--- src/rtl/reset_sequencer_pkg.sv ---
// Shared definitions for the staged reset sequencer: FSM state encoding,
// default timing constants and the counter-width helper.
package rst_seq_pkg;

    // Sequencer phases: waiting on the synchroniser, releasing stages,
    // holding after a soft reset, and fully released.
    typedef enum logic [1:0] {
        ST_SYNC    = 2'd0,
        ST_RELEASE = 2'd1,
        ST_HOLD    = 2'd2,
        ST_DONE    = 2'd3
    } seq_state_t;

    localparam int DEFAULT_NUM_STAGES  = 3;
    localparam int DEFAULT_STAGE_GAP   = 10;
    localparam int DEFAULT_DONE_GAP    = 11;
    localparam int DEFAULT_SYNC_STAGES = 2;
    localparam int DEFAULT_HOLD_CYCLES = 4;

    // Counter value at which complete rises, measured from the first release.
    function automatic int calc_done_at(input int num_stages,
                                        input int stage_gap,
                                        input int done_gap);
        return (num_stages - 1) * stage_gap + done_gap;
    endfunction

    // Width of the release counter; it must be able to hold the done value.
    function automatic int calc_cnt_w(input int num_stages,
                                      input int stage_gap,
                                      input int done_gap);
        int w;
        w = $clog2(calc_done_at(num_stages, stage_gap, done_gap) + 1);
        if (w < 1) begin
            w = 1;
        end
        return w;
    endfunction

endpackage

--- src/rtl/reset_sequencer_if.sv ---
// Bundle of the sequencer's status outputs and the soft-reset handshake.
// The sequencer drives through the master modport; consumers of the staged
// resets and the soft-reset requester sit on the slave side.
interface reset_sequencer_if
    import rst_seq_pkg::*;
#(
    parameter int NUM_STAGES = DEFAULT_NUM_STAGES
) ();

    logic                  soft_rst_req;
    logic [NUM_STAGES-1:0] rst_out;
    logic                  complete;
    logic                  busy;
    logic                  soft_rst_ack;

    modport master (
        input  soft_rst_req,
        output rst_out,
        output complete,
        output busy,
        output soft_rst_ack
    );

    modport slave (
        output soft_rst_req,
        input  rst_out,
        input  complete,
        input  busy,
        input  soft_rst_ack
    );

endinterface

--- src/rtl/reset_sequencer_sync.sv ---
// Reset synchroniser: asserts immediately with the external reset and
// deasserts only after SYNC_STAGES clean clock edges, so downstream logic
// never sees a reset release close to a clock edge.
module reset_sync #(
    parameter int SYNC_STAGES = 2
) (
    input  logic clk,
    input  logic rst_async,
    output logic rst_sync
);

    if (SYNC_STAGES < 2) begin : g_bad_sync_stages
        $error("reset_sync: SYNC_STAGES must be >= 2");
    end

    logic [SYNC_STAGES-1:0] chain;

    // Fill the chain with ones on reset, then shift zeros in toward the output.
    always_ff @(posedge clk or posedge rst_async) begin
        if (rst_async) begin
            chain <= '1;
        end else begin
            chain <= {chain[SYNC_STAGES-2:0], 1'b0};
        end
    end

    assign rst_sync = chain[SYNC_STAGES-1];

endmodule

--- src/rtl/reset_sequencer.sv ---
// Staged reset generator for the inference datapath. After the external
// reset has been synchronised, reset domains are released one by one at a
// fixed spacing, then complete is raised. A soft-reset request re-runs the
// sequence without a board-level reset.
module reset_sequencer
    import rst_seq_pkg::*;
#(
    parameter int NUM_STAGES  = DEFAULT_NUM_STAGES,
    parameter int STAGE_GAP   = DEFAULT_STAGE_GAP,
    parameter int DONE_GAP    = DEFAULT_DONE_GAP,
    parameter int SYNC_STAGES = DEFAULT_SYNC_STAGES,
    parameter int HOLD_CYCLES = DEFAULT_HOLD_CYCLES
) (
    input  logic                 clk,
    input  logic                 ext_reset,
    reset_sequencer_if.master    bus
);

    if (NUM_STAGES < 1) begin : g_bad_num_stages
        $error("reset_sequencer: NUM_STAGES must be >= 1");
    end
    if (STAGE_GAP < 1) begin : g_bad_stage_gap
        $error("reset_sequencer: STAGE_GAP must be >= 1");
    end
    if (DONE_GAP < 1) begin : g_bad_done_gap
        $error("reset_sequencer: DONE_GAP must be >= 1");
    end
    if (SYNC_STAGES < 2) begin : g_bad_sync_stages
        $error("reset_sequencer: SYNC_STAGES must be >= 2");
    end
    if (HOLD_CYCLES < 1) begin : g_bad_hold_cycles
        $error("reset_sequencer: HOLD_CYCLES must be >= 1");
    end

    localparam int DONE_AT = calc_done_at(NUM_STAGES, STAGE_GAP, DONE_GAP);
    localparam int CNT_W   = calc_cnt_w(NUM_STAGES, STAGE_GAP, DONE_GAP);
    localparam int HOLD_W  = (HOLD_CYCLES > 1) ? $clog2(HOLD_CYCLES) : 1;

    localparam logic [CNT_W-1:0]  DONE_AT_C = CNT_W'(DONE_AT);
    localparam logic [HOLD_W-1:0] HOLD_LAST = HOLD_W'(HOLD_CYCLES - 1);

    seq_state_t            state;
    seq_state_t            state_next;
    logic [CNT_W-1:0]      cnt;
    logic [CNT_W-1:0]      cnt_next;
    logic [HOLD_W-1:0]     hold_cnt;
    logic [HOLD_W-1:0]     hold_cnt_next;
    logic                  accept;
    logic                  released_next;
    logic                  sync_rst;

    logic [NUM_STAGES-1:0] rst_out_q;
    logic [NUM_STAGES-1:0] rst_out_next;
    logic                  complete_q;
    logic                  busy_q;
    logic                  ack_q;

    reset_sync #(
        .SYNC_STAGES (SYNC_STAGES)
    ) u_reset_sync (
        .clk       (clk),
        .rst_async (ext_reset),
        .rst_sync  (sync_rst)
    );

    // Next-state, counter and registered-output values for the coming edge.
    // A soft reset wins over everything but ext_reset, including the edge
    // where complete would otherwise rise.
    always_comb begin
        state_next    = state;
        cnt_next      = cnt;
        hold_cnt_next = hold_cnt;
        accept        = 1'b0;
        released_next = 1'b0;
        rst_out_next  = '1;

        unique case (state)
            ST_SYNC: begin
                if (!sync_rst) begin
                    state_next = ST_RELEASE;
                    cnt_next   = '0;
                end
            end
            ST_RELEASE: begin
                if (bus.soft_rst_req) begin
                    accept = 1'b1;
                end else begin
                    if (cnt != DONE_AT_C) begin
                        cnt_next = cnt + CNT_W'(1);
                    end
                    if (cnt_next == DONE_AT_C) begin
                        state_next = ST_DONE;
                    end
                end
            end
            ST_DONE: begin
                if (bus.soft_rst_req) begin
                    accept = 1'b1;
                end
            end
            ST_HOLD: begin
                if (hold_cnt == HOLD_LAST) begin
                    state_next    = ST_RELEASE;
                    cnt_next      = '0;
                    hold_cnt_next = '0;
                end else begin
                    hold_cnt_next = hold_cnt + HOLD_W'(1);
                end
            end
            default: begin
                state_next = ST_SYNC;
                cnt_next   = '0;
            end
        endcase

        if (accept) begin
            state_next    = ST_HOLD;
            cnt_next      = '0;
            hold_cnt_next = '0;
        end

        released_next = (state_next == ST_RELEASE) || (state_next == ST_DONE);
        for (int k = 0; k < NUM_STAGES; k++) begin
            if (released_next && (int'(cnt_next) >= k * STAGE_GAP)) begin
                rst_out_next[k] = 1'b0;
            end
        end
    end

    // State, counters and all outputs are registered; ext_reset forces the
    // fully-asserted condition without waiting for a clock edge.
    always_ff @(posedge clk or posedge ext_reset) begin
        if (ext_reset) begin
            state      <= ST_SYNC;
            cnt        <= '0;
            hold_cnt   <= '0;
            rst_out_q  <= '1;
            complete_q <= 1'b0;
            busy_q     <= 1'b1;
            ack_q      <= 1'b0;
        end else begin
            state      <= state_next;
            cnt        <= cnt_next;
            hold_cnt   <= hold_cnt_next;
            rst_out_q  <= rst_out_next;
            complete_q <= (state_next == ST_DONE);
            busy_q     <= (state_next != ST_DONE);
            ack_q      <= accept;
        end
    end

    assign bus.rst_out      = rst_out_q;
    assign bus.complete     = complete_q;
    assign bus.busy         = busy_q;
    assign bus.soft_rst_ack = ack_q;

endmodule

--- src/flat_wrapper.sv ---
// flat-port wrapper written by rule: the top's interface ports become plain ports
module reset_sequencer_flat import rst_seq_pkg::*;
#(
    parameter int NUM_STAGES  = DEFAULT_NUM_STAGES,
    parameter int STAGE_GAP   = DEFAULT_STAGE_GAP,
    parameter int DONE_GAP    = DEFAULT_DONE_GAP,
    parameter int SYNC_STAGES = DEFAULT_SYNC_STAGES,
    parameter int HOLD_CYCLES = DEFAULT_HOLD_CYCLES
)
  (clk, ext_reset, bus_soft_rst_req, bus_rst_out, bus_complete, bus_busy, bus_soft_rst_ack);
  reset_sequencer_if #(.NUM_STAGES(NUM_STAGES)) bus_i ();
  input  logic clk;
  input  logic ext_reset;
  input wire logic [$bits(bus_i.soft_rst_req)-1:0] bus_soft_rst_req;
  output wire logic [$bits(bus_i.rst_out)-1:0] bus_rst_out;
  output wire logic [$bits(bus_i.complete)-1:0] bus_complete;
  output wire logic [$bits(bus_i.busy)-1:0] bus_busy;
  output wire logic [$bits(bus_i.soft_rst_ack)-1:0] bus_soft_rst_ack;
  assign bus_i.soft_rst_req = bus_soft_rst_req;
  assign bus_rst_out = bus_i.rst_out;
  assign bus_complete = bus_i.complete;
  assign bus_busy = bus_i.busy;
  assign bus_soft_rst_ack = bus_i.soft_rst_ack;
  reset_sequencer #(.NUM_STAGES(NUM_STAGES), .STAGE_GAP(STAGE_GAP), .DONE_GAP(DONE_GAP), .SYNC_STAGES(SYNC_STAGES), .HOLD_CYCLES(HOLD_CYCLES)) u_core (.clk(clk), .ext_reset(ext_reset), .bus(bus_i));
endmodule
--- config.mk ---
export PLATFORM = ihp-sg13g2
export DESIGN_NAME = reset_sequencer_flat
export DESIGN_NICKNAME = d
export VERILOG_FILES = /design/src/rtl/reset_sequencer_pkg.sv /design/src/rtl/reset_sequencer_if.sv /design/src/rtl/reset_sequencer_sync.sv /design/src/rtl/reset_sequencer.sv /design/src/flat_wrapper.sv
export SDC_FILE = /design/constraint.sdc
export NUM_CORES = 1
export LEC_CHECK = 0
export ABC_AREA = 1
export BUFFER_PORTS_ARGS = -buffer_cell sg13g2_buf_4
export CAP_MARGIN = 20
export CELL_PAD_IN_SITES_DETAIL_PLACEMENT = 1
export CELL_PAD_IN_SITES_GLOBAL_PLACEMENT = 1
export CORE_AREA = 18 18 81 84
export DETAILED_ROUTE_END_ITERATION = 16
export DIE_AREA = 0 0 99 102
export PLACE_DENSITY_LB_ADDON = 0.1
export SYNTH_ARGS = -nofsm -noshare
export SYNTH_HDL_FRONTEND = slang
export SYNTH_SLANG_ARGS = --single-unit
--- constraint.sdc ---
create_clock -name clk -period 1.1 [get_ports clk]
set_clock_uncertainty 0.05 [all_clocks]
set_input_delay 0.165 -clock clk [delete_from_list [all_inputs] [get_ports clk]]
set_output_delay 0.165 -clock clk [all_outputs]
set_load 0.05 [all_outputs]
--- ihp-sg13g2_excerpts/config.mk ---
# Excerpt of ihp-sg13g2/config.mk
# A value set with ?= is a default, which the design's own settings replace.
export DONT_USE_CELLS += \
sg13g2_lgcp_1 \
sg13g2_sighold \
sg13g2_slgcp_1 \
sg13g2_dfrbp_2
export IO_PLACER_V ?= Metal2
export IO_PLACER_H ?= Metal3
export MIN_ROUTING_LAYER    ?= Metal2
export MAX_ROUTING_LAYER    ?= Metal5
--- ihp-sg13g2_excerpts/tech.lef ---
# Excerpt of ihp-sg13g2/lef/sg13g2_tech.lef
LAYER Metal1
  TYPE ROUTING ;
  DIRECTION HORIZONTAL ;
  PITCH 0.42 ;
  WIDTH 0.16 ;
END Metal1
LAYER Metal2
  TYPE ROUTING ;
  DIRECTION VERTICAL ;
  PITCH 0.48 ;
  WIDTH 0.20 ;
END Metal2
LAYER Metal3
  TYPE ROUTING ;
  DIRECTION HORIZONTAL ;
  PITCH 0.42 ;
  WIDTH 0.20 ;
END Metal3
LAYER Metal4
  TYPE ROUTING ;
  DIRECTION VERTICAL ;
  PITCH 0.48 ;
  WIDTH 0.20 ;
END Metal4
LAYER Metal5
  TYPE ROUTING ;
  DIRECTION HORIZONTAL ;
  PITCH 0.42 ;
  WIDTH 0.20 ;
END Metal5
# Excerpt of ihp-sg13g2/lef/sg13g2_stdcell.lef
SITE CoreSite
  CLASS CORE ;
  SIZE 0.48 BY 3.78 ;
END CoreSite
--- ihp-sg13g2_excerpts/setRC.tcl ---
# Excerpt of ihp-sg13g2/setRC.tcl
# kohm/um and pF/um, for estimates until the routed wires are extracted.
set_layer_rc -layer Metal2 -resistance 2.53519E-03 -capacitance 1.69121E-04
set_layer_rc -layer Metal3 -resistance 1.54329E-03 -capacitance 1.82832E-04
set_layer_rc -layer Metal4 -resistance 6.31424E-04 -capacitance 1.66454E-04
set_layer_rc -layer Metal5 -resistance 6.84051E-04 -capacitance 8.57431E-05
set_wire_rc -signal -resistance 2.07259E-03 -capacitance 1.73072E-04
set_wire_rc -clock -resistance 2.48603E-03 -capacitance 1.44812E-04
--- ihp-sg13g2_excerpts/cells.lib ---
/* Excerpt of the cell library that the flow read, with its values unchanged. Cells: for some kinds
   of gate, the type with the most instances after synthesis of run 1. Some cells of the worst setup
   path after synthesis of run 1 are included. Some of that path's arcs have their delay table, with
   only the index points near the path's slews and loads. The other tables are samples, cut to their
   first index points. Other cells, attributes and tables are omitted. */
/* ihp-sg13g2/lib/sg13g2_stdcell_typ_1p20V_25C.lib */
library (sg13g2_stdcell_typ_1p20V_25C) {
  delay_model : table_lookup;
  capacitive_load_unit (1,pf);
  leakage_power_unit : "1pW";
  time_unit : "1ns";
  voltage_unit : "1V";
  nom_temperature : 25;
  nom_voltage : 1.2;
  operating_conditions (sg13g2_stdcell_typ_1p20V_25C) {
    process : 1;
    temperature : 25;
    voltage : 1.2;
  }
  lu_table_template (TIMING_DELAY_7x7ds1) {
    variable_1 : input_net_transition;
    variable_2 : total_output_net_capacitance;
  }
  power_lut_template (passive_POWER_7x1ds1) {
    variable_1 : input_transition_time;
  }
  cell (sg13g2_a21oi_2) {
    area : 14.5152;
    pin (Y) {
      direction : "output";
      function : "!((A1*A2)+B1)";
      timing () {
        related_pin : "A2";
        timing_sense : negative_unate;
        timing_type : combinational;
        cell_rise (TIMING_DELAY_7x7ds1) {
          index_1 ("0.0186, 0.0966, 0.174");
          index_2 ("0.001, 0.0468, 0.078");
          values ( \
            "0.0509954, 0.185723, 0.276053", \
            "0.0785486, 0.218856, 0.309313", \
            "0.0945351, 0.246691, 0.338073" \
          );
        }
      }
    }
    pin (A1) {
      direction : "input";
      capacitance : 0.00581304;
    }
    pin (A2) {
      direction : "input";
      capacitance : 0.00608028;
    }
    pin (B1) {
      direction : "input";
      capacitance : 0.00564011;
    }
  }
  cell (sg13g2_dfrbpq_1) {
    area : 48.9888;
    cell_leakage_power : 510.516;
    pin (Q) {
      direction : "output";
      function : "IQ";
      timing () {
        related_pin : "CLK";
        timing_sense : non_unate;
        timing_type : rising_edge;
        cell_fall (TIMING_DELAY_7x7ds1) {
          index_1 ("0.0186, 0.0966");
          index_2 ("0.001, 0.0234");
          values ( \
            "0.154285, 0.209118", \
            "0.191894, 0.246853" \
          );
        }
      }
    }
    pin (CLK) {
      direction : "input";
      capacitance : 0.00276968;
      internal_power () {
        rise_power (passive_POWER_7x1ds1) {
          index_1 ("0.0186, 0.0966, 0.174");
          values ( \
            "0.0110468, 0.0106605, 0.0106869" \
          );
        }
      }
    }
    pin (D) {
      direction : "input";
      capacitance : 0.00141962;
    }
    pin (RESET_B) {
      direction : "input";
      capacitance : 0.00508666;
    }
    ff (IQ,IQN) {
      clear : "RESET_B'";
      clocked_on : "CLK";
      next_state : "D";
    }
  }
  cell (sg13g2_inv_1) {
    area : 5.4432;
    cell_leakage_power : 63.0032;
    pin (Y) {
      direction : "output";
      function : "!(A)";
    }
    pin (A) {
      direction : "input";
      capacitance : 0.00286745;
    }
  }
  cell (sg13g2_inv_4) {
    area : 10.8864;
    pin (Y) {
      direction : "output";
      function : "!(A)";
      timing () {
        related_pin : "A";
        timing_sense : negative_unate;
        timing_type : combinational;
        cell_rise (TIMING_DELAY_7x7ds1) {
          index_1 ("0.0186, 0.0966");
          index_2 ("0.001, 0.0936");
          values ( \
            "0.01671, 0.0844096", \
            "0.031066, 0.126824" \
          );
        }
      }
    }
    pin (A) {
      direction : "input";
      capacitance : 0.0112211;
    }
  }
  cell (sg13g2_nand2_1) {
    area : 7.2576;
    cell_leakage_power : 81.2456;
    pin (Y) {
      direction : "output";
      function : "!(A*B)";
      timing () {
        related_pin : "A";
        timing_sense : negative_unate;
        timing_type : combinational;
        cell_fall (TIMING_DELAY_7x7ds1) {
          index_1 ("0.0186, 0.0966, 0.174");
          index_2 ("0.001, 0.0234, 0.039");
          values ( \
            "0.0301493, 0.124142, 0.187883", \
            "0.0529312, 0.165599, 0.230177", \
            "0.0657727, 0.201198, 0.27019" \
          );
        }
      }
    }
    pin (A) {
      direction : "input";
      capacitance : 0.00288593;
    }
    pin (B) {
      direction : "input";
      capacitance : 0.00297812;
    }
  }
}
Word level (Yosys, flattened, before mapping)
Index checks and enable logic that the tools add are counted.
W data, S select, Z words.
Word-level totals
  bits in registers: 17
  input bits: 3
  output and inout bits: 6
  logic and storage cells: 49
Operators by class
  add/sub/neg operators: 2
  $lt $le $gt $ge: 2
  eq/ne operators: 9
  multiplexer cells: 22
  reduce and logical (&&, ||, !) cells: 6
Operator list (count)
  $mux W5: 7
  $mux W2: 8
  $pmux W5 S3: 1
  $eq A2 B2 Y1 const B: 4
  $pmux W2 S3: 1
  $add A5 B1 Y5 const B: 1
  $eq A5 B5 Y1 const B: 1
  $ge A5 B4 Y1 const B: 1
  $ge A5 B5 Y1 const B: 1
  $mux W1: 5
  $ne A5 B5 Y1 const B: 1
  $eq A2 B1 Y1 const B: 2
  $add A2 B1 Y2 const B: 1
  $logic_and A1 B1 Y1: 2
  $logic_not A2 Y1: 1
  $ne A2 B2 Y1 const B: 1
  $reduce_bool A2 Y1: 1
  $reduce_or A2 Y1: 1
  $logic_or A1 B1 Y1: 1

Longest topological paths before layout
Gate-level depths: netlist of run 1.
  depth in word-level cells: 13
  gate-level depth with buffers: 8
  gate-level depth less buffers: 8

Modules after synthesis
Synthesis of run 1 repeated with hierarchy kept, for this count alone.
Second synthesis, totals
  cells, all modules: 93
  area total of the unflattened synthesis: 1478.7 sq um
Modules (own cells, without submodules)
  reset_sequencer: instances 1, cells an instance 88, area an instance 1358.9 sq um, sequential area each 734.8 sq um
  reset_sync: instances 1, cells an instance 5, area an instance 119.8 sq um, sequential area each 98.0 sq um

Worst setup path before layout of run 1
OpenSTA, ideal clock, no wires.
  path type: register to register
  start point: reg u_core.state[0]
  end point: reg u_core.rst_out_q[1], in the netlist u_core.bus.rst_out[1]
  library setup time: 0.125 ns
  data arrival time: 0.724 ns
  data required time: 0.925 ns
  setup slack: 0.200 ns
  stages on the path, launching flop included: 8
  path buffers: 0
  clock period less this slack: 0.900 ns
  cell sequence: dfrbpq_1 > inv_4 > nand3b_1 > nand2_2 > nand2_1 > a22oi_1 > nand2_1 > a21oi_2
Between the ends
  longest elaborated chain between the ends: 8
  elaborated cells between the ends (all ways): 20
  classes of those cells: order compare: 1; eq/ne: 5; mux: 10; reduce/logical: 4
Ends and longest elaborated chain
  start: declaration: line reset_sequencer.sv:42  | seq_state_t state;
  start signal: assignment: line reset_sequencer.sv:142  | state <= state_next;
  parallel branches: the longest is 6 deep, another holds $ge A5 B4 Y1
  $logic_and A1 B1 Y1 *: line reset_sequencer.sv:124  | if (released_next && (int'(cnt_next) >= k * STAGE_GAP)) begin
  $mux W1 *: line reset_sequencer.sv:124
  end signal: assignment: line reset_sequencer.sv:145  | rst_out_q <= rst_out_next;
  end: declaration: line reset_sequencer.sv:52  | logic [NUM_STAGES-1:0] rst_out_q;
Mark *: on every way between the ends.
A chain may end at the register's enable or synchronous reset.

Worst setup path in the final report of run 1
  start point: reg u_core.state[1]
  end point: reg u_core.rst_out_q[1], in the netlist u_core.bus.rst_out[1]
Between the ends
  elaborated cells between the ends (all ways): 20
  classes of those cells: order compare: 1; eq/ne: 5; mux: 10; reduce/logical: 4
RTL lines
  $eq A2 B1 Y1 or $eq A2 B2 Y1 (tied branches): line reset_sequencer.sv:77  | unique case (state)
  $reduce_or A2 Y1 (no line)
  $mux W1
  $mux W5 *: line reset_sequencer.sv:116  | if (accept) begin
  via u_core.cnt_next[3]: line reset_sequencer.sv:45  | logic [CNT_W-1:0] cnt_next;
  $ge A5 B4 Y1 *: line reset_sequencer.sv:124
  $logic_and A1 B1 Y1 *: line reset_sequencer.sv:124
  $mux W1 *: line reset_sequencer.sv:124
The timed path passes the listed nets; every way through them passes the cells marked *.

The excerpt's cells in the synthesized netlist of run 1
Instances and area
  inv_1: count 18, area of all instances 98.0 sq um
  dfrbpq_1: count 17, area of all instances 832.8 sq um
  nand2_1: count 15, area of all instances 108.9 sq um
  inv_4: count 2, area of all instances 21.8 sq um
  a21oi_2: count 1, area of all instances 14.5 sq um
  types not in the excerpt (15): count 42, area of all instances 415.4 sq um
  total: count 95, area of all instances 1491.4 sq um

Slew, load and delay along the worst setup path after synthesis of run 1
OpenSTA, ideal clock, no wires.
Start of the path
  path type: register to register
  clock arrival at the launching flip-flop: 0.0000 ns
Arc by arc
  dfrbpq_1: timing arc CLK->Q, edges rise->fall, input transition 0.0000 ns, load capacitance 0.0199 pF, cell delay 0.1915 ns, arrival at the output 0.1915 ns
  inv_4: timing arc A->Y, edges fall->rise, input transition 0.0686 ns, load capacitance 0.0090 pF, cell delay 0.0333 ns, arrival at the output 0.2248 ns
  nand3b_1: timing arc B->Y, edges rise->fall, input transition 0.0259 ns, load capacitance 0.0113 pF, cell delay 0.1218 ns, arrival at the output 0.3466 ns
  nand2_2: timing arc B->Y, edges fall->rise, input transition 0.1193 ns, load capacitance 0.0146 pF, cell delay 0.0794 ns, arrival at the output 0.4260 ns
  nand2_1: timing arc A->Y, edges rise->fall, input transition 0.0603 ns, load capacitance 0.0030 pF, cell delay 0.0514 ns, arrival at the output 0.4774 ns
  a22oi_1: timing arc B2->Y, edges fall->rise, input transition 0.0373 ns, load capacitance 0.0059 pF, cell delay 0.0847 ns, arrival at the output 0.5620 ns
  nand2_1: timing arc A->Y, edges rise->fall, input transition 0.0926 ns, load capacitance 0.0088 pF, cell delay 0.0907 ns, arrival at the output 0.6527 ns
  a21oi_2: timing arc A2->Y, edges fall->rise, input transition 0.0728 ns, load capacitance 0.0014 pF, cell delay 0.0714 ns, arrival at the output 0.7241 ns
End of the path
  data arrival time: 0.7241 ns
  data required time: 0.9245 ns
  setup slack: 0.2004 ns

==> report_table.html, run 1 <==
<table>
<tr><th>Metric</th><th>Value</th></tr>
<tr><th colspan="2">Outcome</th></tr>
<tr><td>Outcome</td><td>finished clean</td></tr>
<tr><th colspan="2">Global routing</th></tr>
<tr><td>Pin count of the biggest net entering global routing</td><td>8</td></tr>
<tr><td>First-pass GRT wire length</td><td>4280 um</td></tr>
<tr><td>Number of global-route vias before repair</td><td>688</td></tr>
<tr><td>Gr usage total</td><td>0.0415</td></tr>
<tr><td>Antenna violations before repair</td><td>0</td></tr>
<tr><td>Total congestion overflow</td><td>0</td></tr>
<tr><th colspan="2">Power and ir drop</th></tr>
<tr><td>Net switching power</td><td>0.000621 W</td></tr>
<tr><td>Clock network fraction of design power</td><td>0.120</td></tr>
<tr><td>Leak pwr</td><td>132 nW</td></tr>
<tr><td>Peak supply drop</td><td>0.00355 V</td></tr>
<tr><td>Total internal power</td><td>0.00142 W</td></tr>
<tr><td>Switching share of power</td><td>0.304</td></tr>
<tr><td>Reg power frac</td><td>0.569</td></tr>
<tr><td>Relative contribution of combinational cells to total power</td><td>0.311</td></tr>
<tr><td>Sum of internal, switching and leakage power</td><td>0.00204 W</td></tr>
<tr><td>Total power divided by cell area</td><td>1120 mW/mm^2</td></tr>
<tr><th colspan="2">Timing</th></tr>
<tr><td>Setup TNS</td><td>0 ns</td></tr>
<tr><td>Slew Limit Fails</td><td>0</td></tr>
<tr><td>Setup repair after global routing missed its margin</td><td>true</td></tr>
<tr><td>Post-layout minimum cycle time</td><td>1.05 ns</td></tr>
<tr><td>Highest clock rate</td><td>0.951 GHz</td></tr>
<tr><td>Setup-violating endpoint count in the final report</td><td>0</td></tr>
<tr><td>Relative slew slack</td><td>0.915</td></tr>
<tr><td>Slew @ Worst Pin</td><td>0.212 ns</td></tr>
<tr><td>Max-fanout violation count</td><td>0</td></tr>
<tr><td>Final hold violation count</td><td>0</td></tr>
<tr><td>Period utilisation layout</td><td>0.956</td></tr>
<tr><th colspan="2">Floorplan</th></tr>
<tr><td>Number of placed I/O pins</td><td>9</td></tr>
<tr><td>Initial core utilization</td><td>0.372</td></tr>
<tr><td>Cell Rows</td><td>17</td></tr>
<tr><td>Die Area</td><td>0.0101 mm^2</td></tr>
<tr><td>Tap cells</td><td>0</td></tr>
<tr><td>Area inside the core boundary</td><td>0.00401 mm^2</td></tr>
<tr><td>Vert. Die Dim</td><td>102 um</td></tr>
<tr><td>Die Span X</td><td>99 um</td></tr>
<tr><th colspan="2">Placement</th></tr>
<tr><td>Half-perimeter wire length of the detailed placement result</td><td>2050 um</td></tr>
<tr><td>Final weighted congestion in routability-driven placement</td><td>0.452</td></tr>
<tr><td>Buffers on Ports</td><td>8</td></tr>
<tr><th colspan="2">Setup path</th></tr>
<tr><td>Crit Path Class</td><td>flop to flop</td></tr>
<tr><td>Setup crit end kind</td><td>flop</td></tr>
<tr><td>Arrival time at the worst endpoint</td><td>1.08 ns</td></tr>
<tr><td>Worst Path Max Fanout</td><td>4</td></tr>
<tr><td>Worst setup SP type</td><td>flop</td></tr>
<tr><td>Required arrival time at the worst endpoint</td><td>1.13 ns</td></tr>
<tr><th colspan="2">CTS</th></tr>
<tr><td>Clock root cell</td><td>sg13g2_buf_2</td></tr>
<tr><td>Clock latency on the worst-skew pair</td><td>0.19 ns</td></tr>
<tr><td>Clock H-tree levels</td><td>2</td></tr>
<tr><td>Deepest clock path buffer count</td><td>2</td></tr>
<tr><td>Clock sinks</td><td>17</td></tr>
<tr><td>TritonCTS clock tree</td><td>built</td></tr>
<tr><td>Post-cts hold buffer count</td><td>0</td></tr>
<tr><td>Inserted Clock Buffers</td><td>5</td></tr>
<tr><td>Clock-pin slew on the worst setup and hold paths</td><td>0.06 ns</td></tr>
<tr><th colspan="2">Run</th></tr>
<tr><td>Max-cap check violation count</td><td>0</td></tr>
<tr><th colspan="2">Finish</th></tr>
<tr><td>Count of antenna diodes in the layout</td><td>0</td></tr>
<tr><td>Fin nets</td><td>130</td></tr>
<tr><td>Synthesis-to-finish area growth</td><td>22.7%</td></tr>
<tr><td>Share of layout cells above drive strength 1</td><td>0.281</td></tr>
<tr><td>Flip-flop and latch area</td><td>840 um^2</td></tr>
<tr><td>Layout filler cell count</td><td>287</td></tr>
<tr><td>Footprint of the multi-input gates</td><td>562 um^2</td></tr>
<tr><th colspan="2">Route</th></tr>
<tr><td>Vias</td><td>693</td></tr>
<tr><td>Detailed-route vias per instance</td><td>5.41</td></tr>
<tr><td>Total Wirelength</td><td>2800 um</td></tr>
<tr><td>First-iteration detailed-routing DRC count</td><td>32</td></tr>
<tr><td>Count of TritonRoute iterations in the first routing pass</td><td>7</td></tr>
<tr><td>Total DRC errors in the routed layout</td><td>0</td></tr>
<tr><td>Post-route ant nets</td><td>0</td></tr>
<tr><td>Avg WL per Cell</td><td>21.9 um</td></tr>
<tr><th colspan="2">Yosys</th></tr>
<tr><td>Mapped Nets</td><td>98</td></tr>
<tr><td>Most used standard cells in the synthesized netlist</td><td>18 x sg13g2_inv_1, 17 x sg13g2_dfrbpq_1, 15 x sg13g2_nand2_1</td></tr>
<tr><td>Top flip-flop cell by instance count after synthesis</td><td>sg13g2_dfrbpq_1</td></tr>
<tr><td>Total standard cell area after synthesis</td><td>0.00149 mm^2</td></tr>
<tr><td>Syn_area_per_cell</td><td>15.7 um^2</td></tr>
<tr><td>Area share of the largest cell type after synthesis</td><td>0.558</td></tr>
<tr><td>Leading cell type by number of instances after synthesis</td><td>sg13g2_inv_1</td></tr>
<tr><td>Number of synthesized register bits</td><td>17</td></tr>
<tr><td>Sequential element share of the synthesized area</td><td>0.558</td></tr>
<tr><td>Warning count from the yosys run</td><td>1</td></tr>
<tr><td>Top area cells in the synthesized netlist</td><td>sg13g2_dfrbpq_1 56%, sg13g2_nand2_1 7.3%, sg13g2_inv_1 6.6%, sg13g2_a21oi_1 4.9%, sg13g2_nand3_1 4.9%</td></tr>
<tr><td>Synth unique cells</td><td>20</td></tr>
<tr><td>Post-synthesis instance total</td><td>95</td></tr>
<tr><td>Cell accounting for the most synthesized area</td><td>sg13g2_dfrbpq_1</td></tr>
<tr><th colspan="2">Hold path</th></tr>
<tr><td>Worst min-delay path category</td><td>input pin to flop</td></tr>
</table>
[worst max-delay path, stage by stage (launching register included)]
cell and delay (ns):
sg13g2_dfrbpq_2 0.22, sg13g2_inv_4 0.03, sg13g2_nand3b_1 0.14, sg13g2_nand2_2 0.11
sg13g2_nand2_2 0.06, sg13g2_a22oi_1 0.17, sg13g2_nand2_2 0.09, sg13g2_a21oi_2 0.08
[per-stage QoR]
step                      utilization  std cells  hold WS (ns)  setup WS [ns]  area [um^2]
after floorplan                     -         95         0.134          0.200         1490
after global placement          0.412        109         0.138         0.0335         1650
after detailed placement        0.412        109         0.139         0.0197         1650
after CTS                       0.428        117         0.100         0.0179         1710
after global routing            0.457        128        0.0905        -0.0439         1830
final                           0.457        128         0.115         0.0482         1830
[metal layers]
metal	track usage	up-vias	share of wire	wire (um)
Metal5	0	-	0	0
Metal4	0	0	0.024	66
Metal3	0.0580	17	0.37	1030
Metal2	0.114	299	0.61	1710
Metal1	-	377	-	-
[area by class of cell]
cell class,instances,share of cell area
inverter,20,0.0654
multi-input combinational,57,0.307
clock buffer,5,0.0248
timing repair buffer,25,0.131
clock inverter,3,0.00892
sequential,17,0.459
tie,1,0.00396
[cells in the final DEF (no fill, tap or decap)]
| cell | Yosys | final |
|---|---|---|
| sg13g2_a21o_1 | 1 | 1 |
| sg13g2_a21oi_1 | 8 | 7 |
| sg13g2_a21oi_2 | 1 | 2 |
| sg13g2_a221oi_1 | 2 | 2 |
| sg13g2_a22oi_1 | 2 | 2 |
| sg13g2_buf_1 | 0 | 17 |
| sg13g2_buf_2 | 0 | 5 |
| sg13g2_buf_4 | 0 | 8 |
| sg13g2_dfrbpq_1 | 17 | 13 |
| sg13g2_dfrbpq_2 | 0 | 4 |
| sg13g2_inv_1 | 18 | 21 |
| sg13g2_inv_4 | 2 | 2 |
| sg13g2_nand2_1 | 15 | 10 |
| sg13g2_nand2_2 | 5 | 10 |
| sg13g2_nand3_1 | 8 | 8 |
| sg13g2_nand3b_1 | 2 | 2 |
| sg13g2_nor2_1 | 6 | 4 |
| sg13g2_nor2_2 | 2 | 4 |
| sg13g2_nor2b_1 | 1 | 1 |
| sg13g2_nor2b_2 | 1 | 1 |
| sg13g2_nor3_1 | 1 | 1 |
| sg13g2_o21ai_1 | 1 | 1 |
| sg13g2_tiehi | 1 | 1 |
| sg13g2_xnor2_1 | 1 | 1 |
[power groups by stage]
stage | Combinational [W] | Clock [W] | Sequential (W)
5_1_grt | 0.000715 | 0.000281 | 0.00117
3_3_place_gp | 0.000559 | 0 | 0.00116
4_1_cts | 0.000566 | 0.000257 | 0.00116
6_report | 0.000635 | 0.000245 | 0.00116
2_1_floorplan | 0.000339 | 0 | 0.00119
3_5_place_dp | 0.000564 | 0 | 0.00117
[logic make-up (layout without fill, tap and decap cells)]
| group | count (synthesis) | count (layout) | share of synthesized area |
|---|---|---|---|
| and+or+nand+nor | 41 | 41 | 0.240 |
| buffers and inverters | 20 | 53 | 0.0803 |
| DFF | 17 | 17 | 0.558 |
| AOI/OAI and AO/OA | 15 | 15 | 0.107 |
| other | 1 | 1 | 0.00487 |
| xor gates and xnor gates | 1 | 1 | 0.00973 |
[registers in the layout (all words and copies together) (netlist names)]
register	flops
u_core.state	2
u_core.bus.complete	1
u_core.bus.rst_out	3
u_core.hold_cnt	2
u_core.bus.busy	1
u_core.u_reset_sync.chain	2
u_core.cnt	5
u_core.bus.soft_rst_ack	1
[timing repair]
action	4_1_cts	5_1_grt
setup buffers	0	11
resized for setup	1	11
setup endpoints to repair	2	3
pin swaps	0	10
[worst paths after layout]
check                                                  start                            to  slack [ns]  depth (start not counted)
worst max-delay path                         u_core.state[1]         u_core.bus.rst_out[1]        0.05                          7
worst min-delay path                        bus_soft_rst_req                 u_core.cnt[0]        0.12                          2
worst max register to register               u_core.state[1]         u_core.bus.rst_out[1]        0.05                          7
worst min register to register  u_core.u_reset_sync.chain[0]  u_core.u_reset_sync.chain[1]        0.15                          0
max in group asynchronous                          ext_reset            u_core.hold_cnt[1]        0.50                          3
min in group asynchronous                          ext_reset               u_core.state[1]        0.22                          2
Note: power is estimated with default switching activity, not from simulation.
==> run 2: changes to the inputs <==
--- a/config.mk
+++ b/config.mk
@@ -5,7 +5,7 @@
 export SDC_FILE = /design/constraint.sdc
 export NUM_CORES = 1
 export LEC_CHECK = 0
-export ABC_AREA = 1
+export ABC_AREA = 0
 export BUFFER_PORTS_ARGS = -buffer_cell sg13g2_buf_4
 export CAP_MARGIN = 20
 export CELL_PAD_IN_SITES_DETAIL_PLACEMENT = 1
==> report_table.html, run 2 <==
<table>
<tr><th>Metric</th><th>Value</th></tr>
<tr><th colspan="2">Global routing</th></tr>
<tr><td>First-pass GRT wire length</td><td>4310 um</td></tr>
<tr><td>Pin count of the biggest net entering global routing</td><td>9</td></tr>
<tr><td>Number of global-route vias before repair</td><td>714</td></tr>
<tr><td>Antenna violations before repair</td><td>0</td></tr>
<tr><td>Gr usage total</td><td>0.0406</td></tr>
<tr><td>Total congestion overflow</td><td>0</td></tr>
<tr><th colspan="2">Yosys</th></tr>
<tr><td>Most used standard cells in the synthesized netlist</td><td>17 x sg13g2_dfrbpq_1, 11 x sg13g2_inv_1, 9 x sg13g2_o21ai_1</td></tr>
<tr><td>Warning count from the yosys run</td><td>1</td></tr>
<tr><td>Area share of the largest cell type after synthesis</td><td>0.544</td></tr>
<tr><td>Post-synthesis instance total</td><td>90</td></tr>
<tr><td>Leading cell type by number of instances after synthesis</td><td>sg13g2_dfrbpq_1</td></tr>
<tr><td>Top flip-flop cell by instance count after synthesis</td><td>sg13g2_dfrbpq_1</td></tr>
<tr><td>Number of synthesized register bits</td><td>17</td></tr>
<tr><td>Mapped Nets</td><td>93</td></tr>
<tr><td>Total standard cell area after synthesis</td><td>0.00153 mm^2</td></tr>
<tr><td>Cell accounting for the most synthesized area</td><td>sg13g2_dfrbpq_1</td></tr>
<tr><td>Syn_area_per_cell</td><td>17.0 um^2</td></tr>
<tr><td>Synth unique cells</td><td>27</td></tr>
<tr><td>Sequential element share of the synthesized area</td><td>0.544</td></tr>
<tr><td>Top area cells in the synthesized netlist</td><td>sg13g2_dfrbpq_1 54%, sg13g2_o21ai_1 5.3%, sg13g2_a21oi_1 4.1%, sg13g2_nand3_1 4.1%, sg13g2_inv_1 3.9%</td></tr>
<tr><th colspan="2">Setup path</th></tr>
<tr><td>Arrival time at the worst endpoint</td><td>1.04 ns</td></tr>
<tr><td>Critical Path, Cell by Cell</td><td>buf_2 -&gt; nand2b_2 -&gt; nor2_1 -&gt; a21o_1 -&gt; nand3_1 -&gt; a21oi_2</td></tr>
<tr><td>Slack of the worst reg-to-reg path</td><td>0.08 ns</td></tr>
<tr><td>Setup crit end kind</td><td>flop</td></tr>
<tr><td>Worst setup SP type</td><td>flop</td></tr>
<tr><td>Highest-delay cell along the critical path</td><td>sg13g2_dfrbpq_2</td></tr>
<tr><td>Delay contributed by the slowest stage of the critical path</td><td>0.23 ns</td></tr>
<tr><td>Worst Path Max Fanout</td><td>7</td></tr>
<tr><td>Required arrival time at the worst endpoint</td><td>1.12 ns</td></tr>
<tr><td>Crit Path Class</td><td>flop to flop</td></tr>
<tr><th colspan="2">Floorplan</th></tr>
<tr><td>Number of placed I/O pins</td><td>9</td></tr>
<tr><td>Die Area</td><td>0.0101 mm^2</td></tr>
<tr><td>Cell Rows</td><td>17</td></tr>
<tr><td>Area inside the core boundary</td><td>0.00401 mm^2</td></tr>
<tr><td>Die Span X</td><td>99 um</td></tr>
<tr><td>Tap cells</td><td>0</td></tr>
<tr><td>Vert. Die Dim</td><td>102 um</td></tr>
<tr><td>Initial core utilization</td><td>0.382</td></tr>
<tr><th colspan="2">Finish</th></tr>
<tr><td>Count of antenna diodes in the layout</td><td>0</td></tr>
<tr><td>Count of non-filler cells in the finished layout</td><td>119</td></tr>
<tr><td>Post-Route Utilization</td><td>0.446</td></tr>
<tr><td>Register with the most flip-flops</td><td>u_core.cnt</td></tr>
<tr><td>Share of layout cells above drive strength 1</td><td>0.218</td></tr>
<tr><td>Max reg flops</td><td>5</td></tr>
<tr><td>Synthesis-to-finish area growth</td><td>16.7%</td></tr>
<tr><td>Layout filler cell count</td><td>298</td></tr>
<tr><td>Flip-flop and latch area</td><td>838 um^2</td></tr>
<tr><td>Footprint of the multi-input gates</td><td>586 um^2</td></tr>
<tr><td>Fin nets</td><td>121</td></tr>
<tr><td>Most used cells in the layout excluding fill and tap cells</td><td>14 x sg13g2_inv_1, 14 x sg13g2_buf_1, 14 x sg13g2_dfrbpq_1, 9 x sg13g2_o21ai_1</td></tr>
<tr><th colspan="2">Timing</th></tr>
<tr><td>Setup-violating endpoint count in the final report</td><td>0</td></tr>
<tr><td>Worst hold-check slack</td><td>0.133 ns</td></tr>
<tr><td>Period utilisation layout</td><td>0.930</td></tr>
<tr><td>Post-layout minimum cycle time</td><td>1.02 ns</td></tr>
<tr><td>Relative slew slack</td><td>0.912</td></tr>
<tr><td>Slew @ Worst Pin</td><td>0.220 ns</td></tr>
<tr><td>Max-fanout violation count</td><td>0</td></tr>
<tr><td>Setup TNS</td><td>0 ns</td></tr>
<tr><td>Slew Limit Fails</td><td>0</td></tr>
<tr><td>Final hold violation count</td><td>0</td></tr>
<tr><td>Highest clock rate</td><td>0.977 GHz</td></tr>
<tr><th colspan="2">CTS</th></tr>
<tr><td>Inserted Clock Buffers</td><td>5</td></tr>
<tr><td>Post-cts hold buffer count</td><td>0</td></tr>
<tr><td>Clock-pin slew on the worst setup and hold paths</td><td>0.06 ns</td></tr>
<tr><td>Clock sinks</td><td>17</td></tr>
<tr><td>TritonCTS clock tree</td><td>built</td></tr>
<tr><td>Deepest clock path buffer count</td><td>2</td></tr>
<tr><td>Clock H-tree levels</td><td>2</td></tr>
<tr><td>Clock root cell</td><td>sg13g2_buf_2</td></tr>
<tr><td>Clock latency on the worst-skew pair</td><td>0.19 ns</td></tr>
<tr><th colspan="2">Route</th></tr>
<tr><td>Total DRC errors in the routed layout</td><td>0</td></tr>
<tr><td>Count of TritonRoute iterations in the first routing pass</td><td>4</td></tr>
<tr><td>Vias</td><td>699</td></tr>
<tr><td>First-iteration detailed-routing DRC count</td><td>38</td></tr>
<tr><td>Avg WL per Cell</td><td>22.4 um</td></tr>
<tr><td>Detailed-route vias per instance</td><td>5.87</td></tr>
<tr><td>Total Wirelength</td><td>2670 um</td></tr>
<tr><td>Post-route ant nets</td><td>0</td></tr>
<tr><th colspan="2">Outcome</th></tr>
<tr><td>Outcome</td><td>finished clean</td></tr>
<tr><th colspan="2">Power and ir drop</th></tr>
<tr><td>Peak supply drop</td><td>0.00727 V</td></tr>
<tr><td>Total power divided by cell area</td><td>1080 mW/mm^2</td></tr>
<tr><td>Sum of internal, switching and leakage power</td><td>0.00193 W</td></tr>
<tr><td>Leak pwr</td><td>133 nW</td></tr>
<tr><th colspan="2">Run</th></tr>
<tr><td>Max-cap check violation count</td><td>0</td></tr>
<tr><th colspan="2">Hold path</th></tr>
<tr><td>Worst min-delay path category</td><td>input pin to flop</td></tr>
<tr><th colspan="2">Placement</th></tr>
<tr><td>Buffers on Ports</td><td>8</td></tr>
<tr><td>Final weighted congestion in routability-driven placement</td><td>0.453</td></tr>
<tr><td>Placed Instances</td><td>108</td></tr>
<tr><td>Half-perimeter wire length of the detailed placement result</td><td>2020 um</td></tr>
</table>
==> run 2: cell count changes after synthesis, moves of 3 or more <==
cell | before | now
sg13g2_nand2_1 | 15 | 8
sg13g2_nor2_1 | 6 | 2
sg13g2_o21ai_1 | 1 | 9
sg13g2_and3_1 | 0 | 3
sg13g2_and2_1 | 0 | 3
sg13g2_inv_1 | 18 | 11
sg13g2_nand2_2 | 5 | 1
==> run 2: per-layer routing <==
metal	global-route usage	up-vias	wire length, um
Metal5	0	-	0
Metal4	0	0	18
Metal3	0.0632	2	1180
Metal2	0.103	328	1470
Metal1	-	369	-
==> run 2: final cells by class <==
cell class | instances | area share
multi-input cells | 58 | 0.328
inverters | 12 | 0.0376
tie cells | 1 | 0.00406
repair buffers | 23 | 0.127
clock inverters | 3 | 0.00914
clock buffers | 5 | 0.0254
flip-flops and latches | 17 | 0.469
==> run 2: cell families (layout without fill, tap and decap cells) <==
family	after synthesis	in the layout	synth area share
AO/OA/AOI/OAI	22	22	0.147
XOR/XNOR	2	2	0.0190
buffers and inverters	14	43	0.0687
flip-flops	17	17	0.544
other	1	1	0.00474
AND/OR/NAND/NOR	34	34	0.217
==> run 2: per-stage QoR <==
stage,cell area (um^2),setup slack (ns)
2_1_floorplan,1530,0.173
3_3_place_gp,1700,0.106
3_5_place_dp,1700,0.0464
4_1_cts,1760,0.0162
5_1_grt,1790,-0.0190
6_report,1790,0.0765
==> run 2: power breakdown <==
part	internal, W	switching, W
sequential	0.00103	0.0000753
clock	0.0000985	0.000147
combinational	0.000227	0.000351
==> run 2: worst max-delay path, delay by kind of cell, from the launching register on <==
family,cells,cell delay [ns]
buffers and inverters,1,0.11
flip-flops,1,0.23
AO/OA/AOI/OAI,2,0.23
AND/OR/NAND/NOR,3,0.27
==> run 2: worst paths after layout <==
kind,start,end,depth (start not counted)
worst max-delay path,u_core.state[0],u_core.bus.rst_out[2],6
worst min-delay path,bus_soft_rst_req,u_core.bus.soft_rst_ack,3
worst max register to register,u_core.state[0],u_core.bus.rst_out[2],6
worst min register to register,u_core.u_reset_sync.chain[0],u_core.u_reset_sync.chain[1],0
max in group asynchronous,ext_reset,u_core.u_reset_sync.chain[0],3
min in group asynchronous,ext_reset,u_core.state[1],2
==> run 2: repair_timing <==
action,4_1_cts,5_1_grt
setup buffers,0,3
resized for setup,0,5
endpoints found under the setup margin,0,3
==> run 3: changes to the inputs <==
==> constraint.sdc (replaced) <==
create_clock -name clk -period 1.1 [get_ports clk]
set_clock_uncertainty 0.05 [all_clocks]
set_input_delay 0 -clock clk [delete_from_list [all_inputs] [get_ports clk]]
set_output_delay 0 -clock clk [all_outputs]
set_load 0.05 [all_outputs]
==> report_table.html, run 3 (synthesis results as in run 2) <==
<table>
<tr><th>Metric</th><th>Value</th></tr>
<tr><th colspan="2">CTS</th></tr>
<tr><td>Clock latency on the worst-skew pair</td><td>0.19 ns</td></tr>
<tr><td>Clock sinks</td><td>17</td></tr>
<tr><td>TritonCTS clock tree</td><td>built</td></tr>
<tr><td>Clock H-tree levels</td><td>2</td></tr>
<tr><td>Clock-pin slew on the worst setup and hold paths</td><td>0.05 ns</td></tr>
<tr><td>Clock root cell</td><td>sg13g2_buf_2</td></tr>
<tr><td>Inserted Clock Buffers</td><td>5</td></tr>
<tr><td>Deepest clock path buffer count</td><td>2</td></tr>
<tr><th colspan="2">Route</th></tr>
<tr><td>Total DRC errors in the routed layout</td><td>0</td></tr>
<tr><td>Detailed-route vias per instance</td><td>5.61</td></tr>
<tr><td>First-iteration detailed-routing DRC count</td><td>39</td></tr>
<tr><td>Post-route ant nets</td><td>0</td></tr>
<tr><td>Total Wirelength</td><td>2660 um</td></tr>
<tr><td>Count of TritonRoute iterations in the first routing pass</td><td>4</td></tr>
<tr><td>Avg WL per Cell</td><td>22.4 um</td></tr>
<tr><td>Metal3 routed WL</td><td>1140 um</td></tr>
<tr><td>Routed Metal4 length</td><td>13 um</td></tr>
<tr><td>Total routed wire length on the Metal2 layer</td><td>1500 um</td></tr>
<tr><td>Vias</td><td>668</td></tr>
<tr><th colspan="2">Timing</th></tr>
<tr><td>Final hold violation count</td><td>0</td></tr>
<tr><td>Relative slew slack</td><td>0.911</td></tr>
<tr><td>Slew Limit Fails</td><td>0</td></tr>
<tr><td>Post-layout minimum cycle time</td><td>1.03 ns</td></tr>
<tr><td>Max-fanout violation count</td><td>0</td></tr>
<tr><td>Highest clock rate</td><td>0.967 GHz</td></tr>
<tr><td>Least setup slack across all paths after layout</td><td>0.0662 ns</td></tr>
<tr><td>Setup TNS</td><td>0 ns</td></tr>
<tr><td>Setup-violating endpoint count in the final report</td><td>0</td></tr>
<tr><td>Slew @ Worst Pin</td><td>0.223 ns</td></tr>
<tr><td>Period utilisation layout</td><td>0.940</td></tr>
<tr><th colspan="2">Finish</th></tr>
<tr><td>Synthesis-to-finish area growth</td><td>18.5%</td></tr>
<tr><td>Most used cells in the layout excluding fill and tap cells</td><td>14 x sg13g2_dfrbpq_1, 13 x sg13g2_inv_1, 11 x sg13g2_buf_1, 9 x sg13g2_o21ai_1, 9 x sg13g2_buf_4</td></tr>
<tr><td>Share of layout cells above drive strength 1</td><td>0.235</td></tr>
<tr><td>Max reg flops</td><td>5</td></tr>
<tr><td>Count of antenna diodes in the layout</td><td>0</td></tr>
<tr><td>Register with the most flip-flops</td><td>u_core.cnt</td></tr>
<tr><td>Most common library cell in the layout ignoring fill and taps</td><td>sg13g2_dfrbpq_1</td></tr>
<tr><td>Fin nets</td><td>121</td></tr>
<tr><th colspan="2">Power and ir drop</th></tr>
<tr><td>Peak supply drop</td><td>0.00425 V</td></tr>
<tr><td>Total power divided by cell area</td><td>1060 mW/mm^2</td></tr>
<tr><td>Leak pwr</td><td>134 nW</td></tr>
<tr><th colspan="2">Global routing</th></tr>
<tr><td>Pin count of the biggest net entering global routing</td><td>9</td></tr>
<tr><td>Antenna violations before repair</td><td>0</td></tr>
<tr><td>Most used routing layer</td><td>Metal2</td></tr>
<tr><td>Metal3 Usage GRT</td><td>0.0643</td></tr>
<tr><td>Global-route track usage on Metal4</td><td>0</td></tr>
<tr><td>First-pass GRT wire length</td><td>4420 um</td></tr>
<tr><td>Number of global-route vias before repair</td><td>725</td></tr>
<tr><td>Gr usage total</td><td>0.0420</td></tr>
<tr><td>Total congestion overflow</td><td>0</td></tr>
<tr><td>Metal2 Usage GRT</td><td>0.108</td></tr>
<tr><th colspan="2">Hold path</th></tr>
<tr><td>Hold path startpoint</td><td>u_core.u_reset_sync.chain[0]</td></tr>
<tr><td>Worst min-delay path category</td><td>flop to flop</td></tr>
<tr><td>Sink of the worst hold path</td><td>u_core.u_reset_sync.chain[1]</td></tr>
<tr><td>Hold Path Depth</td><td>0</td></tr>
<tr><th colspan="2">Setup path</th></tr>
<tr><td>Crit Path Class</td><td>flop to flop</td></tr>
<tr><td>Depth of the worst register-to-register path</td><td>5</td></tr>
<tr><td>Endpoint of the worst-slack reg-to-reg timing path</td><td>u_core.bus.rst_out[2]</td></tr>
<tr><td>Worst r2r src</td><td>u_core.state[0]</td></tr>
<tr><td>Setup crit end kind</td><td>flop</td></tr>
<tr><td>Required arrival time at the worst endpoint</td><td>1.12 ns</td></tr>
<tr><td>Worst setup SP type</td><td>flop</td></tr>
<tr><td>Arrival time at the worst endpoint</td><td>1.05 ns</td></tr>
<tr><td>Slack of the worst reg-to-reg path</td><td>0.07 ns</td></tr>
<tr><td>Worst Path Max Fanout</td><td>7</td></tr>
<tr><th colspan="2">Floorplan</th></tr>
<tr><td>Tap cells</td><td>0</td></tr>
<tr><td>Die Area</td><td>0.0101 mm^2</td></tr>
<tr><td>Cell Rows</td><td>17</td></tr>
<tr><td>Area inside the core boundary</td><td>0.00401 mm^2</td></tr>
<tr><td>Vert. Die Dim</td><td>102 um</td></tr>
<tr><td>Number of placed I/O pins</td><td>9</td></tr>
<tr><td>Die Span X</td><td>99 um</td></tr>
<tr><td>Initial core utilization</td><td>0.382</td></tr>
<tr><th colspan="2">Run</th></tr>
<tr><td>Max-cap check violation count</td><td>0</td></tr>
<tr><th colspan="2">Placement</th></tr>
<tr><td>Final weighted congestion in routability-driven placement</td><td>0.454</td></tr>
<tr><td>Half-perimeter wire length of the detailed placement result</td><td>2040 um</td></tr>
<tr><td>Setup Slack @ Placement</td><td>0.0586 ns</td></tr>
<tr><td>Buffers on Ports</td><td>8</td></tr>
<tr><th colspan="2">Outcome</th></tr>
<tr><td>Outcome</td><td>finished clean</td></tr>
</table>
run 3: cell count changes in the layout (fill, tap and decap cells not counted), sizes merged:
cell,before,now
buf,28,26
dlygate4sd3,0,2
run 3: worst max-delay path by stage:
stage / depth (start not counted) / start / to
after CTS: 6 / u_core.state[0] / u_core.bus.rst_out[2]
after floorplan: 5 / u_core.cnt[1] / u_core.bus.rst_out[2]
after global routing: 6 / u_core.cnt[2] / u_core.bus.rst_out[2]
final: 5 / u_core.state[0] / u_core.bus.rst_out[2]
after detailed placement: 6 / u_core.state[0] / u_core.bus.rst_out[2]
after global placement: 5 / u_core.hold_cnt[1] / u_core.bus.rst_out[1]
run 3: where the power goes:
group / switching (W) / internal (W) / total (W)
Sequential: 0.0000777 / 0.00103 / 0.00110
Combinational: 0.000345 / 0.000231 / 0.000576
Clock: 0.000145 / 0.0000986 / 0.000244
run 3: routing by layer:
layer	vias up	share of wire
Metal1	367	-
Metal2	297	0.57
Metal3	4	0.43
Metal4	0	0.0049
Metal5	-	0
run 3: final cells by class:
class,instances,area [um^2]
clock buffers,5,45.4
clock inverters,3,16.3
fillers,283,2200
inverters,12,68.9
multi-input cells,58,586
flip-flops and latches,17,838
tie cells,1,7.26
repair buffers,23,252
run 3: metrics by stage:
| step | hold slack [ns] | std cells | util | total power, W | area [um^2] |
|---|---|---|---|---|---|
| 4_1_cts | 0.151 | 117 | 0.445 | 0.00192 | 1780 |
| 5_1_grt | 0.155 | 119 | 0.452 | 0.00203 | 1810 |
| 3_3_place_gp | 0.138 | 107 | 0.421 | 0.00167 | 1690 |
| 2_1_floorplan | 0.0863 | 90 | - | 0.00152 | 1530 |
| 6_report | 0.150 | 119 | 0.452 | 0.00192 | 1810 |
| 3_5_place_dp | 0.136 | 107 | 0.421 | 0.00167 | 1690 |
run 3: worst max-delay path, stage by stage, from the launching register on:
cell,delay [ns]
sg13g2_dfrbpq_2,0.22
sg13g2_nand3b_1,0.18
sg13g2_a21o_1,0.16
sg13g2_a22oi_1,0.11
sg13g2_nand2b_1,0.13
sg13g2_a21oi_2,0.07
run 3: what timing repair did:
item,4_1_cts,5_1_grt
setup buffers,0,2
endpoints found under the hold margin,2,0
setup endpoints to repair,0,3
resized for setup,0,6
hold buffers,2,0
